--- config.mk ---
export PLATFORM = asap7
export DESIGN_NAME = microtile_pad_scheduler
export DESIGN_NICKNAME = d
export VERILOG_FILES = /design/src/rtl/microtile_pkg.sv /design/src/rtl/microtile_rr_arbiter.sv /design/src/rtl/microtile_pad_scheduler.sv
export SDC_FILE = /design/constraint.sdc
export NUM_CORES = 1
export LEC_CHECK = 0
export BUFFER_PORTS_ARGS = -buffer_cell BUFx2_ASAP7_75t_R
export CORE_MARGIN = 1
export CORE_UTILIZATION = 40
export CORNER = WC
export CTS_BUF_LIST = BUFx16f_ASAP7_75t_R
export DETAILED_ROUTE_END_ITERATION = 10
export PLACE_DENSITY = 0.78
export SLEW_MARGIN = 20
export SYNTH_ARGS = -nofsm -noshare
export SYNTH_HDL_FRONTEND = slang
export SYNTH_HIERARCHICAL = 1
export SYNTH_MINIMUM_KEEP_SIZE = 0
export SYNTH_SLANG_ARGS = --single-unit
--- constraint.sdc ---
# times in ps, capacitances in fF
create_clock -name clk -period 500 [get_ports clk]
set_input_delay 50 -clock clk [delete_from_list [all_inputs] [get_ports clk]]
set_output_delay 50 -clock clk [all_outputs]
set_load 1 [all_outputs]
--- src/rtl/microtile_pkg.sv ---
// Shared types and constants for the microtile pad scheduler.
package microtile_pkg;

  localparam int unsigned TILE_W = 8;

  typedef enum logic [1:0] {
    IDLE   = 2'd0,
    SETTLE = 2'd1,
    ACTIVE = 2'd2,
    DRAIN  = 2'd3
  } state_t;

endpackage

--- src/rtl/microtile_rr_arbiter.sv ---
// Combinational round-robin pick: first requester after 'last', wrapping.
module microtile_rr_arbiter
  import microtile_pkg::*;
#(
  parameter int unsigned N_TILES = 4,
  parameter int unsigned SEL_W   = $clog2(N_TILES)
) (
  input  logic [N_TILES-1:0] req,
  input  logic [SEL_W-1:0]   last,
  output logic [SEL_W-1:0]   idx,
  output logic               valid
);

  logic [SEL_W-1:0] cand;

  // Scan last+1 .. last+N (mod N); the last tile itself is checked last for fairness
  always_comb begin
    idx   = last;
    valid = 1'b0;
    cand  = '0;
    for (int unsigned i = 1; i <= N_TILES; i++) begin
      cand = SEL_W'((32'(last) + i) % N_TILES);
      if (!valid && req[cand]) begin
        idx   = cand;
        valid = 1'b1;
      end
    end
  end

endmodule

--- src/rtl/microtile_pad_scheduler.sv ---
// Time-shares one 8-bit pad pair between N combinational microtiles with
// round-robin grant, bounded dwell and settle/drain guard cycles.
module microtile_pad_scheduler
  import microtile_pkg::*;
#(
  parameter int unsigned N_TILES    = 4,
  parameter int unsigned DWELL      = 64,
  parameter int unsigned SETTLE_CYC = 2,
  localparam int unsigned SEL_W     = $clog2(N_TILES)
) (
  input  logic                      clk,
  input  logic                      rst,
  input  logic [N_TILES-1:0]        req,
  input  logic [N_TILES-1:0]        rel,
  input  logic [TILE_W-1:0]         pad_ui,
  input  logic [TILE_W*N_TILES-1:0] tile_uo,
  output logic [TILE_W*N_TILES-1:0] tile_ui,
  output logic [TILE_W-1:0]         pad_uo,
  output logic [N_TILES-1:0]        grant,
  output logic [SEL_W-1:0]          sel,
  output logic                      busy,
  output logic                      timeout
);

  localparam int unsigned DW_W = $clog2(DWELL + 1);
  localparam int unsigned ST_W = $clog2(SETTLE_CYC + 1);

  state_t              state_q, state_d;
  logic [SEL_W-1:0]    sel_q, sel_d;
  logic [N_TILES-1:0]  grant_q, grant_d;
  logic [DW_W-1:0]     dwell_q, dwell_d;
  logic [ST_W-1:0]     settle_q, settle_d;
  logic [TILE_W-1:0]   pad_q, pad_d;
  logic                tmo_q, tmo_d;
  logic                busy_q, busy_d;

  logic [SEL_W-1:0]    arb_idx;
  logic                arb_valid;
  logic                rel_sel, req_sel, expire;

  microtile_rr_arbiter #(
    .N_TILES (N_TILES),
    .SEL_W   (SEL_W)
  ) u_arb (
    .req   (req),
    .last  (sel_q),
    .idx   (arb_idx),
    .valid (arb_valid)
  );

  assign rel_sel = rel[sel_q];
  assign req_sel = req[sel_q];
  assign expire  = (dwell_q == DW_W'(DWELL - 1));

  // Next-state and next register values; only the granted tile's rel/req matter
  always_comb begin
    state_d  = state_q;
    sel_d    = sel_q;
    grant_d  = grant_q;
    dwell_d  = dwell_q;
    settle_d = settle_q;
    pad_d    = pad_q;
    tmo_d    = 1'b0;
    case (state_q)
      IDLE: begin
        if (arb_valid) begin
          state_d  = SETTLE;
          sel_d    = arb_idx;
          grant_d  = N_TILES'(1) << arb_idx;
          settle_d = '0;
        end
      end
      SETTLE: begin
        if (settle_q == ST_W'(SETTLE_CYC - 1)) begin
          state_d  = ACTIVE;
          settle_d = '0;
          dwell_d  = '0;
        end else begin
          settle_d = settle_q + ST_W'(1);
        end
      end
      ACTIVE: begin
        pad_d   = tile_uo[TILE_W*32'(sel_q) +: TILE_W];
        dwell_d = dwell_q + DW_W'(1);
        if (rel_sel || !req_sel || expire) begin
          state_d = DRAIN;
          grant_d = '0;
          dwell_d = '0;
          tmo_d   = expire && !rel_sel && req_sel;
        end
      end
      DRAIN: begin
        state_d = IDLE;
      end
      default: begin
        state_d = IDLE;
        grant_d = '0;
      end
    endcase
    busy_d = (state_d != IDLE);
  end

  // State and output registers; reset drops everything without a drain cycle
  always_ff @(posedge clk or posedge rst) begin
    if (rst) begin
      state_q  <= IDLE;
      sel_q    <= SEL_W'(N_TILES - 1);
      grant_q  <= '0;
      dwell_q  <= '0;
      settle_q <= '0;
      pad_q    <= '0;
      tmo_q    <= 1'b0;
      busy_q   <= 1'b0;
    end else begin
      state_q  <= state_d;
      sel_q    <= sel_d;
      grant_q  <= grant_d;
      dwell_q  <= dwell_d;
      settle_q <= settle_d;
      pad_q    <= pad_d;
      tmo_q    <= tmo_d;
      busy_q   <= busy_d;
    end
  end

  // Pad input reaches only the granted tile; all other slices held at zero
  always_comb begin
    tile_ui = '0;
    for (int unsigned i = 0; i < N_TILES; i++) begin
      if (grant_q[i]) tile_ui[TILE_W*i +: TILE_W] = pad_ui;
    end
  end

  assign pad_uo  = pad_q;
  assign grant   = grant_q;
  assign sel     = sel_q;
  assign busy    = busy_q;
  assign timeout = tmo_q;

endmodule

# After elaboration in Yosys (flattened, before gate mapping)
# Cells that the tools add are included.
# word_totals
regBits	27
inputBits	50
out_inout_bits	48
word_cells	89
# classes
n_addsub	6
magnitude_cmp	5
eq_ne	8
shift	2
mux	39
n_reduce_logical	21
# ops
op	n
8-bit 2-to-1 mux	4
32-bit by 6-bit indexed part select with 8-bit output	1
2-bit 2-to-1 mux	9
2-bit by 3-bit < comparator with 1-bit output, second input constant	5
7-bit 2-to-1 mux	2
7-bit one-hot mux with 2 select lines	1
1-bit binary-select mux with 2-bit select	6
1-bit 2-to-1 mux	12
4-bit 2-to-1 mux	2
2-bit one-hot mux with 4 select lines	1
4-bit one-hot mux with 2 select lines	1
2-bit nonzero test	4
7-bit by 1-bit adder with 7-bit output, second input constant	1
7-bit by 6-bit equality test with 1-bit output, second input constant	1
2-bit by 1-bit adder with 2-bit output, second input constant	3
2-bit != test, second input constant	3
2-bit AND reduction	3
1-bit logical AND	5
1-bit logical NOT	5
2-bit adder, second input constant	2
2-bit by 1-bit equality test with 1-bit output, second input constant	2
2-bit equality test, second input constant	2
2-bit one-hot mux with 2 select lines	1
1-bit by 2-bit << shifter with 4-bit output, first input constant	1
3 further kinds	4

# Depth between registers and ports, before layout
# Gate-level depths: netlist of the first run.
# depth
word_depth	16
mapped_depth	9
mapped_depth_nobuf	7

# Hierarchy
# The synthesis of the first run kept the hierarchy.
# by_module_without_submodules
module	instances	cells_each	area_each_um2	seq_area_each_um2
microtile_pad_scheduler	1	220	26.171	10.235
microtile_rr_arbiter	1	13	1.225	0.000

# Worst setup path after synthesis of the first run
# OpenSTA, ideal clock, no wires.
# synth_timing
path_kind	reg2reg
startpoint	register sel_q[0] (netlist: sel[0])
endpoint	register grant_q[0] (netlist: grant[0])
setup_ps	33.0
arrival_ps	441.4
t_required_ps	467.0
path_slack_ps	25.6
path_stages_with_launch	10
n_path_buf	2
period_less_slack_ps	474.4
cell_sequence	DFFASRHQNx1 INVx1 BUFx2 INVx2 AO22x1 AO32x1 AO21x2 NOR2x1 AO32x1 BUFx3
# synth_between
elab_chain_cells	16
word_cells_on_any_way	39
classes_between	4 x add/sub; 2 x eq/ne; 1 x shift; 22 x mux; 10 x reduce/logical
# synth_lines
element	line	source
start, declared	microtile_pad_scheduler.sv:29	logic [SEL_W-1:0] sel_q, sel_d;
start signal, assigned	microtile_pad_scheduler.sv:107	sel_q <= SEL_W'(N_TILES - 1);
start signal, assigned	microtile_pad_scheduler.sv:116	sel_q <= sel_d;
2-bit by 1-bit adder with 2-bit output	microtile_rr_arbiter.sv:22	cand = SEL_W'((32'(last) + i) % N_TILES);
1-bit binary-select mux with 2-bit select	microtile_rr_arbiter.sv:23	if (!valid && req[cand]) begin
1-bit 2-to-1 mux (implied by the code)	microtile_rr_arbiter.sv:23	
1-bit 2-to-1 mux	microtile_rr_arbiter.sv:23	
1-bit logical NOT	microtile_rr_arbiter.sv:23	
1-bit logical AND	microtile_rr_arbiter.sv:23	
1-bit 2-to-1 mux	microtile_rr_arbiter.sv:23	
1-bit logical NOT	microtile_rr_arbiter.sv:23	
1-bit logical AND	microtile_rr_arbiter.sv:23	
1-bit 2-to-1 mux	microtile_rr_arbiter.sv:23	
1-bit logical NOT	microtile_rr_arbiter.sv:23	
1-bit logical AND	microtile_rr_arbiter.sv:23	
2-bit 2-to-1 mux *	microtile_rr_arbiter.sv:23	
named net arb_idx[0]	microtile_pad_scheduler.sv:37	logic [SEL_W-1:0] arb_idx;
1-bit by 2-bit << shifter with 4-bit output *	microtile_pad_scheduler.sv:69	grant_d = N_TILES'(1) << arb_idx;
4-bit 2-to-1 mux *	microtile_pad_scheduler.sv:66	if (arb_valid) begin
4-bit one-hot mux with 2 select lines *	microtile_pad_scheduler.sv:64	case (state_q)
end signal, assigned	microtile_pad_scheduler.sv:117	grant_q <= grant_d;
end, declared	microtile_pad_scheduler.sv:30	logic [N_TILES-1:0] grant_q, grant_d;
# The timed path passes the listed nets; every way through them passes the cells marked *. The select of a mux whose other input is x is not followed.
# A chain may end at the register's enable or synchronous reset.

# Worst setup path after layout of the first run
# layout_timing
startpoint	register sel_q[1] (netlist: sel[1])
endpoint	register grant_q[1] (netlist: grant[1])
# layout_between
elab_chain_cells	16
word_cells_on_any_way	39
classes_between	4 x add/sub; 2 x eq/ne; 1 x shift; 22 x mux; 10 x reduce/logical
# layout_lines
element	line
2-bit by 1-bit adder with 2-bit output	microtile_rr_arbiter.sv:22
1-bit binary-select mux with 2-bit select	microtile_rr_arbiter.sv:23
1-bit 2-to-1 mux (implied by the code)	microtile_rr_arbiter.sv:23
1-bit 2-to-1 mux	microtile_rr_arbiter.sv:23
1-bit logical NOT	microtile_rr_arbiter.sv:23
1-bit logical AND	microtile_rr_arbiter.sv:23
1-bit 2-to-1 mux	microtile_rr_arbiter.sv:23
1-bit logical NOT	microtile_rr_arbiter.sv:23
1-bit logical AND	microtile_rr_arbiter.sv:23
1-bit 2-to-1 mux	microtile_rr_arbiter.sv:23
1-bit logical NOT	microtile_rr_arbiter.sv:23
1-bit logical AND	microtile_rr_arbiter.sv:23
2-bit 2-to-1 mux	microtile_rr_arbiter.sv:23
1-bit by 2-bit << shifter with 4-bit output	microtile_pad_scheduler.sv:69
4-bit 2-to-1 mux	microtile_pad_scheduler.sv:66
4-bit one-hot mux with 2 select lines	microtile_pad_scheduler.sv:64
# Several ways; a longest one is shown, not always the timed one. The select of a mux whose other input is x is not followed.

==> metrics.csv, run 1 <==
stage;metric;value;unit
layout;share of cells above drive strength 1;0.528;
synth;Post-Synthesis Cells;233;
detailed_routing;first drt pass iteration count;4;
clocking;Root Buffer Master;BUFx16f;
setup_path;delay-heaviest family, CP;simple AND/OR/NAND/NOR gates;
layout;fillcell total;396;
clocking;CTS clk-pin slew, worst paths;17;ps
timing;Final Critical Period;416;ps
setup_path;crit-path cells;INVx1 -> AND4x1 -> OR4x1 -> AO21x2 -> AO32x1;
power;Peak supply drop;3.17;mV
worst_hold_path;type of the worst min-delay path;in -> async;
synth;Synth Flop Type;DFFASRHQNx1;
clocking;CTS H-tree lvls;1;
clocking;postcts setup bufs;0;
detailed_routing;Via Count;2403;
power;Leakage;448;nW
setup_path;worst setup path class;reg -> reg;
timing;Pins Over Slew Limit;0;
placed_design;DP Wirelength;533;um
placed_design;DP Cell Count;408;
timing;max_slew headroom;0.418;
floorplan;Die H;10.3;um
status;status;completed;
synth;Synth area leader;DFFASRHQNx1;
global_routing;vias in the first global route;2254;
clocking;clock latency on the worst-skew pair;51;ps
placed_design;RePlAce Congestion;0.547;
layout;Final nets;403;
floorplan;CORE AREA;66.5;um^2
synth;Post-Syn Area;27.4;um^2
floorplan;initial cell density of the core;0.412;
layout;final core utilization;0.568;
synth;Async SR Flop Fraction;1.00;
placed_design;I/O Buffers;97;
setup_path;critical path peak fanout;15;
clocking;CTS tree;built;
setup_path;Data arrival, critical path;437;ps
layout;Reg area;10.2;um^2
detailed_routing;Routed Antenna Nets;0;
detailed_routing;Routed WL per cell;1.56;um
timing;final setup TNS;0;ps
detailed_routing;top layer in use;M5;
setup_path;Worst EP required;521;ps
detailed_routing;residual DRC count;0;
timing;Worst Skew;2.39;ps
clocking;TritonCTS Buffers;3;
synth;synth top area cells;DFFASRHQNx1 37%, AND2x2 18%, AO21x1 10%;
clocking;CTS Buffer Depth;2;
detailed_routing;M2 Wirelength;220;um
synth;synth unique cells;24;
flow_run;Max-Cap Viols;0;
setup_path;Worst Reg2Reg Path Length in Cells;5;
floorplan;Site Rows;30;
timing;fmax;2400;MHz
global_routing;first-pass GRT wire length;1040;um
setup_path;Worst path depth;5;
detailed_routing;drt via density;5.83;
power;Pwr Total;0.303;mW
synth;synthesized area per cell;0.118;um^2
setup_path;crit end category;flop;
detailed_routing;DR WL M4;82;um
layout;Layout area overhead;37.7;%
timing;final hold vios;0;
layout;multi-input logic area;14.4;um^2
timing;RSZ-0062 raised after global routing;false;
synth;number of synthesized register bits;27;
timing;Final Setup Violations;0;
setup_path;crit path launch type;flop;
layout;ant diodes;0;
clocking;CTS Sinks;27;
power;PwrDens;8040;nW/um^2
global_routing;largest net degree at the start of global routing;28;
layout;Finished Layout Cells;412;
global_routing;remaining global-route overflow;0;
timing;Tightest Pin Transition;186;ps
floorplan;Die Wd;10.3;um
detailed_routing;final WL;641;um
setup_path;slowest CP cell;DFFASRHQNx1;
synth;share of the synthesized area in the top cell type;0.374;
floorplan;number of I/O pins;98;
detailed_routing;DR iter-0 viols;33;
setup_path;max incr delay on CP;93;ps
clocking;Post-CTS Resized;0;
setup_path;worst path buffer plus inverter count;1;
synth;Yosys warnings;33;
floorplan;Die ar.;106;um^2
synth;sequential share of the synthesized area;0.374;
timing;Tcrit/Tclk final;0.832;
global_routing;gr usage total;0.0736;
clocking;Post-CTS Hold Buffers;0;
detailed_routing;M3 wire len;303;um
## cells in the mapped netlist, types with 2 or more instances
library cell / n
AO21x2: 2
AND3x1: 5
AOI21x1: 4
OA21x2: 3
BUFx3: 4
NOR2x1: 6
DFFASRHQNx1: 27
AO21x1: 32
NAND2x1: 3
AND4x1: 6
AO32x1: 7
AO22x1: 2
OR3x1: 4
OR4x1: 3
INVx1: 39
OA211x2: 9
BUFx2: 8
AND2x2: 55
OR2x2: 9
## power by group
| group | internal [mW] | total [mW] | leakage [nW] | switching [mW] |
|---|---|---|---|---|
| clock network | 0.0328 | 0.0498 | 21.6 | 0.0169 |
| logic | 0.0926 | 0.178 | 368 | 0.0846 |
| registers | 0.0670 | 0.0761 | 58.3 | 0.00898 |
| total | 0.192 | 0.303 | 448 | 0.111 |
## state kept, by name, summed over array words and instances (netlist names)
name	cells
busy	1
state_q	2
grant	4
dwell_q	7
settle_q	2
timeout	1
sel	2
pad_uo	8
## routing by layer
metal / GRT usage / vias to the layer above
M2: 0.148 / 1200
M6: 0 / 0
M4: 0.0442 / 53
M1: - / 973
M5: 0.0280 / 0
M3: 0.142 / 177
M7: 0 / -
## cell families (layout without fill, tap and decap cells)
kind of cell,Yosys count,after routing,share of synthesized area
AO/OA/AOI/OAI,62,62,0.231
buffers and inverters,52,145,0.0985
flip-flops,27,27,0.374
other,1,27,0.00160
AND/OR/NAND/NOR,91,91,0.295
## final cells by class
class | instances | share of cell area
Clock inverter | 1 | 0.00116
Sequential cell | 27 | 0.271
Multi-Input combinational cell | 153 | 0.382
Inverter | 40 | 0.0471
Clock buffer | 3 | 0.0255
Timing Repair Buffer | 101 | 0.195
Tie cell | 27 | 0.0313
Tap cell | 60 | 0.0464
## path summary, 6_finish.rpt
| check | start | end | slack, ps |
|---|---|---|---|
| worst max-delay path | sel[1] | grant[1] | 84 |
| worst min-delay path | rst | dwell_q[5] | 47 |
| worst max register to register | sel[1] | grant[1] | 84 |
| worst min register to register | dwell_q[5] | dwell_q[5] | 85 |
| max in group asynchronous | rst | sel[1] | 365 |
| min in group clk | dwell_q[5] | dwell_q[5] | 85 |
## cells in the final DEF, fill, tap and decap left out
master,netlist,final
OA21x2,3,3
AND3x1,5,5
NOR2x1,6,6
AO221x2,1,1
OR4x1,3,3
INVx1,39,39
OAI21x1,1,1
BUFx2,8,101
TIEHIx1,1,27
AO21x1,32,32
OA211x2,9,9
AND4x1,6,6
OA22x2,1,1
NAND2x1,3,3
DFFASRHQNx1,27,27
BUFx16f,0,3
AND2x2,55,55
AO22x1,2,2
AO32x1,7,7
OR2x2,9,9
AO21x2,2,2
AOI21x1,4,4
OR3x1,4,4
INVx2,1,2
## through the flow
| step | cell area, um^2 | setup slack [ps] | hold slack (ps) |
|---|---|---|---|
| floorplan | 28.5 | 25.6 | 80.5 |
| global placement | 36.7 | 99.8 | 86.1 |
| detailed placement | 36.7 | 91.6 | 86.1 |
| CTS | 37.7 | 87.9 | 48.5 |
| global route | 37.7 | 71.8 | 54.0 |
| finish | 37.7 | 84.1 | 47.0 |
Power figures use the tool's default switching activity.
==> run 2: changes to the inputs <==
PLACE_DENSITY = 0.8   (was 0.78)
clock period = 370 ps   (was 500 ps; I/O delays follow)
==> metrics.csv, run 2 (synthesis gave the netlist of run 1 again) <==
stage;metric;value;unit;change
floorplan;Die ar.;106;um^2;unchanged
timing;max_slew headroom;0.553;;+0.135
global_routing;largest net degree at the start of global routing;22;;-21%
placed_design;DP Wirelength;527;um;-1.0%
clocking;CTS Sinks;27;;unchanged
clocking;CTS clk-pin slew, worst paths;18;ps;about the same
timing;Tcrit/Tclk final;1.01;;+0.176
setup_path;origin of the worst setup path;sel[0];;
layout;commonest cells after routing, fill and taps aside;116 x BUFx2, 55 x AND2x2, 37 x INVx1;;
clocking;CTS Buffer Depth;2;;unchanged
detailed_routing;Via Count;2473;;+2.9%
floorplan;number of I/O pins;98;;unchanged
layout;final core utilization;0.588;;+0.0206
layout;max FFs per register;8;;unchanged
clocking;Root Buffer Master;BUFx16f;;
global_routing;remaining global-route overflow;0;;unchanged
power;Leakage;472;nW;+5.5%
layout;ant diodes;0;;unchanged
setup_path;crit end category;flop;;
setup_path;crit path launch type;flop;;
layout;share of cells above drive strength 1;0.556;;+0.0271
timing;Tightest Pin Transition;143;ps;-43.2 ps
global_routing;vias in the first global route;2400;;+6.5%
detailed_routing;final WL;641;um;unchanged
layout;fillcell total;365;;-7.8%
detailed_routing;DR iter-0 viols;50;;+52%
detailed_routing;first drt pass iteration count;3;;-1
power;PwrDens;11000;nW/um^2;+36%
layout;post-route cell area;39.1;um^2;+3.6%
timing;Final Setup Violations;2;;+2
status;violated checks;setup timing;;
layout;Reg area;10.2;um^2;unchanged
setup_path;worst setup path class;reg -> reg;;
timing;hold_ws;19.8;ps;-27.2 ps
timing;fmax;2680;MHz;+12%
placed_design;pre-CTS WS;-3.80;ps;-95.4 ps
detailed_routing;Routed Antenna Nets;0;;unchanged
timing;RSZ-0062 raised after global routing;true;;
layout;multi-input logic area;14.4;um^2;unchanged
placed_design;DP Cell Count;420;;+2.9%
setup_path;Worst EP required;392;ps;-129 ps
detailed_routing;drt via density;5.76;;-1.2%
floorplan;Die H;10.3;um;unchanged
timing;Pins Over Slew Limit;0;;unchanged
timing;setup ws final;-2.89;ps;-87.0 ps
status;status;finished with violations;;
detailed_routing;M3 wire len;307;um;+1.3%
clocking;clock latency on the worst-skew pair;52;ps;about the same
detailed_routing;M2 Wirelength;214;um;-2.7%
worst_hold_path;type of the worst min-delay path;in -> async;;
layout;Finished Layout Cells;429;;+4.1%
layout;Layout area overhead;42.7;%;
clocking;CTS H-tree lvls;1;;unchanged
detailed_routing;DR WL M4;78;um;-4.9%
global_routing;first-pass GRT wire length;1070;um;+2.6%
floorplan;Site Rows;30;;unchanged
floorplan;CORE AREA;66.5;um^2;unchanged
setup_path;worst reg2reg path startpoint;sel[0];;
timing;final hold vios;0;;unchanged
layout;commonest non-fill, non-tap cell in the layout;BUFx2;;
placed_design;I/O Buffers;97;;unchanged
clocking;Post-CTS Hold Buffers;0;;unchanged
setup_path;critical path peak fanout;5;;-10
clocking;TritonCTS Buffers;3;;unchanged
detailed_routing;Routed WL per cell;1.49;um;-4.0%
layout;Final nets;420;;+4.2%
timing;Worst Skew;3.01;ps;+0.621 ps
power;Peak supply drop;3.16;mV;-0.21%
global_routing;gr usage total;0.0747;;+0.00108
floorplan;initial cell density of the core;0.412;;unchanged
detailed_routing;residual DRC count;0;;unchanged
floorplan;Die Wd;10.3;um;unchanged
placed_design;placed cell area;37.7;um^2;+2.7%
clocking;CTS tree;built;;
placed_design;RePlAce Congestion;0.545;;-0.27%
timing;Final Critical Period;373;ps;-43.0 ps
flow_run;Max-Cap Viols;0;;unchanged
setup_path;Data arrival, critical path;395;ps;-42 ps
==> run 2: layout make-up <==
| class | count | share of cell area |
|---|---|---|
| clock buffers | 3 | 0.0246 |
| clock inverters | 1 | 0.00149 |
| inverters | 40 | 0.0462 |
| multi-input cells | 153 | 0.369 |
| flip-flops and latches | 27 | 0.262 |
| well taps | 60 | 0.0447 |
| tie cells | 27 | 0.0302 |
| repair buffers | 118 | 0.222 |
==> run 2: path summary, 6_finish.rpt <==
kind / cells past startpoint / slack, ps / to
worst max-delay path: 7 / -3 / grant[0]
worst min-delay path: 2 / 20 / pad_uo[2]
worst max register to register: 7 / -3 / grant[0]
worst min register to register: 1 / 84 / dwell_q[5]
max in group asynchronous: 3 / 242 / dwell_q[6]
min in group clk: 1 / 84 / dwell_q[5]
==> run 2: repair_timing <==
item,CTS,global route
resized for setup,1,0
pin swaps,2,3
setup endpoints to repair,5,18
setup buffers,4,1
==> run 2: critical path, stage by stage, from the launching register on <==
cell and delay, ps:
DFFASRHQNx1 102, INVx2 35, INVx3 16, AO22x1 39, AO32x1 45, AO21x2 42
NOR2x1 23, AO32x1 40
==> run 2: metrics by stage <==
stage / total power, mW / setup TNS (ps)
5_1_grt: 0.447 / -123
3_3_place_gp: 0.353 / -4.14
6_report: 0.429 / -5.21
2_1_floorplan: 0.293 / -197
4_1_cts: 0.429 / -8.62
3_5_place_dp: 0.355 / -13.6
==> run 2: report_power, final <==
part | internal [mW] | switching (mW)
logic | 0.139 | 0.120
registers | 0.0905 | 0.0104
clock network | 0.0445 | 0.0239
==> run 2: per-layer routing <==
metal  track usage  share of wire
M2           0.154           0.33
M3           0.145           0.48
M4          0.0378           0.12
M5          0.0296          0.064
M6               0              0
M7               0              0
==> run 3: changes to the inputs <==
MAX_ROUTING_LAYER = M5   (was unset)
==> metrics.csv, run 3 (synthesis gave the netlist of run 1 again) <==
stage;metric;value;unit;change
status;status;finished with violations;;
status;violated checks;setup timing;;
setup_path;worst path buffer plus inverter count;2;;unchanged
clocking;CTS clk-pin slew, worst paths;18;ps;about the same
timing;setup ws final;-2.32;ps;+0.575 ps
detailed_routing;Via Count;2475;;+0.081%
clocking;Post-CTS Hold Buffers;0;;unchanged
detailed_routing;drt via density;5.80;;+0.55%
power;PwrDens;11000;nW/um^2;about the same
setup_path;Data arrival, critical path;394;ps;about the same
placed_design;pre-CTS WS;-4.48;ps;-0.674 ps
detailed_routing;DR iter-0 viols;80;;+60%
detailed_routing;residual DRC count;0;;unchanged
layout;commonest non-fill, non-tap cell in the layout;BUFx2;;
setup_path;crit end category;flop;;
floorplan;Site Rows;30;;unchanged
placed_design;I/O Buffers;97;;unchanged
timing;Tcrit/Tclk final;1.01;;-0.00155
clocking;clock latency on the worst-skew pair;52;ps;about the same
global_routing;GR Util M2;0.157;;+0.00258
setup_path;worst setup path class;reg -> reg;;
power;Peak supply drop;2.91;mV;-7.8%
global_routing;M4 Use GR;0.0277;;-0.0101
floorplan;Die Wd;10.3;um;unchanged
detailed_routing;final WL;650;um;+1.4%
setup_path;R2R setup slack;-2;ps;about the same
timing;max_slew headroom;0.553;;+0.000572
timing;Pins Over Slew Limit;0;;unchanged
layout;post-route cell area;39.0;um^2;-0.37%
global_routing;vias in the first global route;2415;;+0.63%
clocking;CTS Sinks;27;;unchanged
timing;final hold vios;0;;unchanged
clocking;CTS tree;built;;
layout;commonest cells after routing, fill and taps aside;114 x BUFx2, 55 x AND2x2, 37 x INVx1;;
placed_design;RePlAce Congestion;0.598;;+9.7%
timing;Tightest Pin Transition;143;ps;-0.183 ps
setup_path;crit-path cells;INVx2 -> INVx3 -> AO22x1 -> AO32x1 -> AO21x2 -> NOR2x1 -> AO32x1;;
setup_path;critical path peak fanout;5;;unchanged
setup_path;max incr delay on CP;102;ps;about the same
floorplan;initial cell density of the core;0.412;;unchanged
timing;Worst Skew;2.89;ps;-0.114 ps
layout;Finished Layout Cells;427;;-0.47%
power;Pwr Total;0.427;mW;-0.40%
setup_path;Worst EP required;392;ps;about the same
timing;hold_ws;20.4;ps;+0.550 ps
detailed_routing;first drt pass iteration count;4;;+1
layout;max FFs per register;8;;unchanged
setup_path;delay-heaviest family, CP;compound AO/OA/AOI/OAI gates;;
setup_path;Worst path most repeated cell;AO32x1;;
layout;Reg area;10.2;um^2;unchanged
flow_run;Max-Cap Viols;0;;unchanged
clocking;CTS Buffer Depth;2;;unchanged
clocking;TritonCTS Buffers;3;;unchanged
placed_design;placed cell area;37.7;um^2;unchanged
clocking;Root Buffer Master;BUFx16f;;
timing;final setup TNS;-4.84;ps;+0.367 ps
global_routing;first-pass GRT wire length;1070;um;-0.47%
clocking;CTS H-tree lvls;1;;unchanged
layout;share of cells above drive strength 1;0.553;;-0.00242
placed_design;DP Cell Count;420;;unchanged
timing;RSZ-0062 raised after global routing;true;;
floorplan;Die ar.;106;um^2;unchanged
timing;Final Critical Period;372;ps;-0.575 ps
layout;fillcell total;356;;-2.5%
layout;final core utilization;0.586;;-0.00219
global_routing;remaining global-route overflow;0;;unchanged
global_routing;gr usage total;0.0979;;+0.0233
setup_path;slowest CP cell;DFFASRHQNx1;;
layout;Final nets;418;;-0.48%
global_routing;M3 usage;0.145;;unchanged
floorplan;Die H;10.3;um;unchanged
layout;ant diodes;0;;unchanged
timing;Final Setup Violations;4;;+2
timing;fmax;2690;MHz;+0.15%
global_routing;largest net degree at the start of global routing;22;;unchanged
global_routing;busiest grt layer;M2;;
worst_hold_path;type of the worst min-delay path;in -> async;;
floorplan;CORE AREA;66.5;um^2;unchanged
placed_design;DP Wirelength;536;um;+1.8%
setup_path;crit path launch type;flop;;
power;Leakage;470;nW;-0.45%
detailed_routing;Routed WL per cell;1.52;um;+1.9%
layout;multi-input logic area;14.4;um^2;unchanged
detailed_routing;Routed Antenna Nets;0;;unchanged
layout;Layout area overhead;42.2;%;
floorplan;number of I/O pins;98;;unchanged
[run 3: area by class of cell]
type / count / area share
Sequential cell: 27 / 0.263
Tap cell: 60 / 0.0449
Clock inverter: 1 / 0.00150
Clock buffer: 3 / 0.0247
Multi-Input combinational cell: 153 / 0.370
Timing Repair Buffer: 116 / 0.219
Inverter: 40 / 0.0464
Tie cell: 27 / 0.0303
[run 3: where the power goes]
part / switching, mW / internal, mW / leakage (nW)
Sequential: 0.0102 / 0.0905 / 58.3
Clock: 0.0246 / 0.0445 / 21.9
Combinational: 0.120 / 0.137 / 390
Total: 0.154 / 0.272 / 470
[run 3: final timing paths]
| kind | to | startpoint | depth (start not counted) |
|---|---|---|---|
| max in group asynchronous | grant[3] | rst | 3 |
| setup reg to reg | grant[2] | sel[0] | 7 |
| setup / recovery | grant[2] | sel[0] | 7 |
| hold / removal | timeout | rst | 2 |
| min in group clk | dwell_q[5] | dwell_q[5] | 1 |
| hold reg to reg | dwell_q[5] | dwell_q[5] | 1 |
[run 3: routing by layer]
metal	routed length, um	part of all wire
M7	0	0
M6	0	0
M5	53	0.082
M4	65	0.10
M3	298	0.46
M2	233	0.36
[run 3: what timing repair did]
| action | in CTS | in global routing |
|---|---|---|
| setup buffers | 3 | 0 |
| resized for setup | 1 | 0 |
| endpoints found under the setup margin | 5 | 17 |
| pin swaps | 2 | 1 |
| cloned | 0 | 0 |
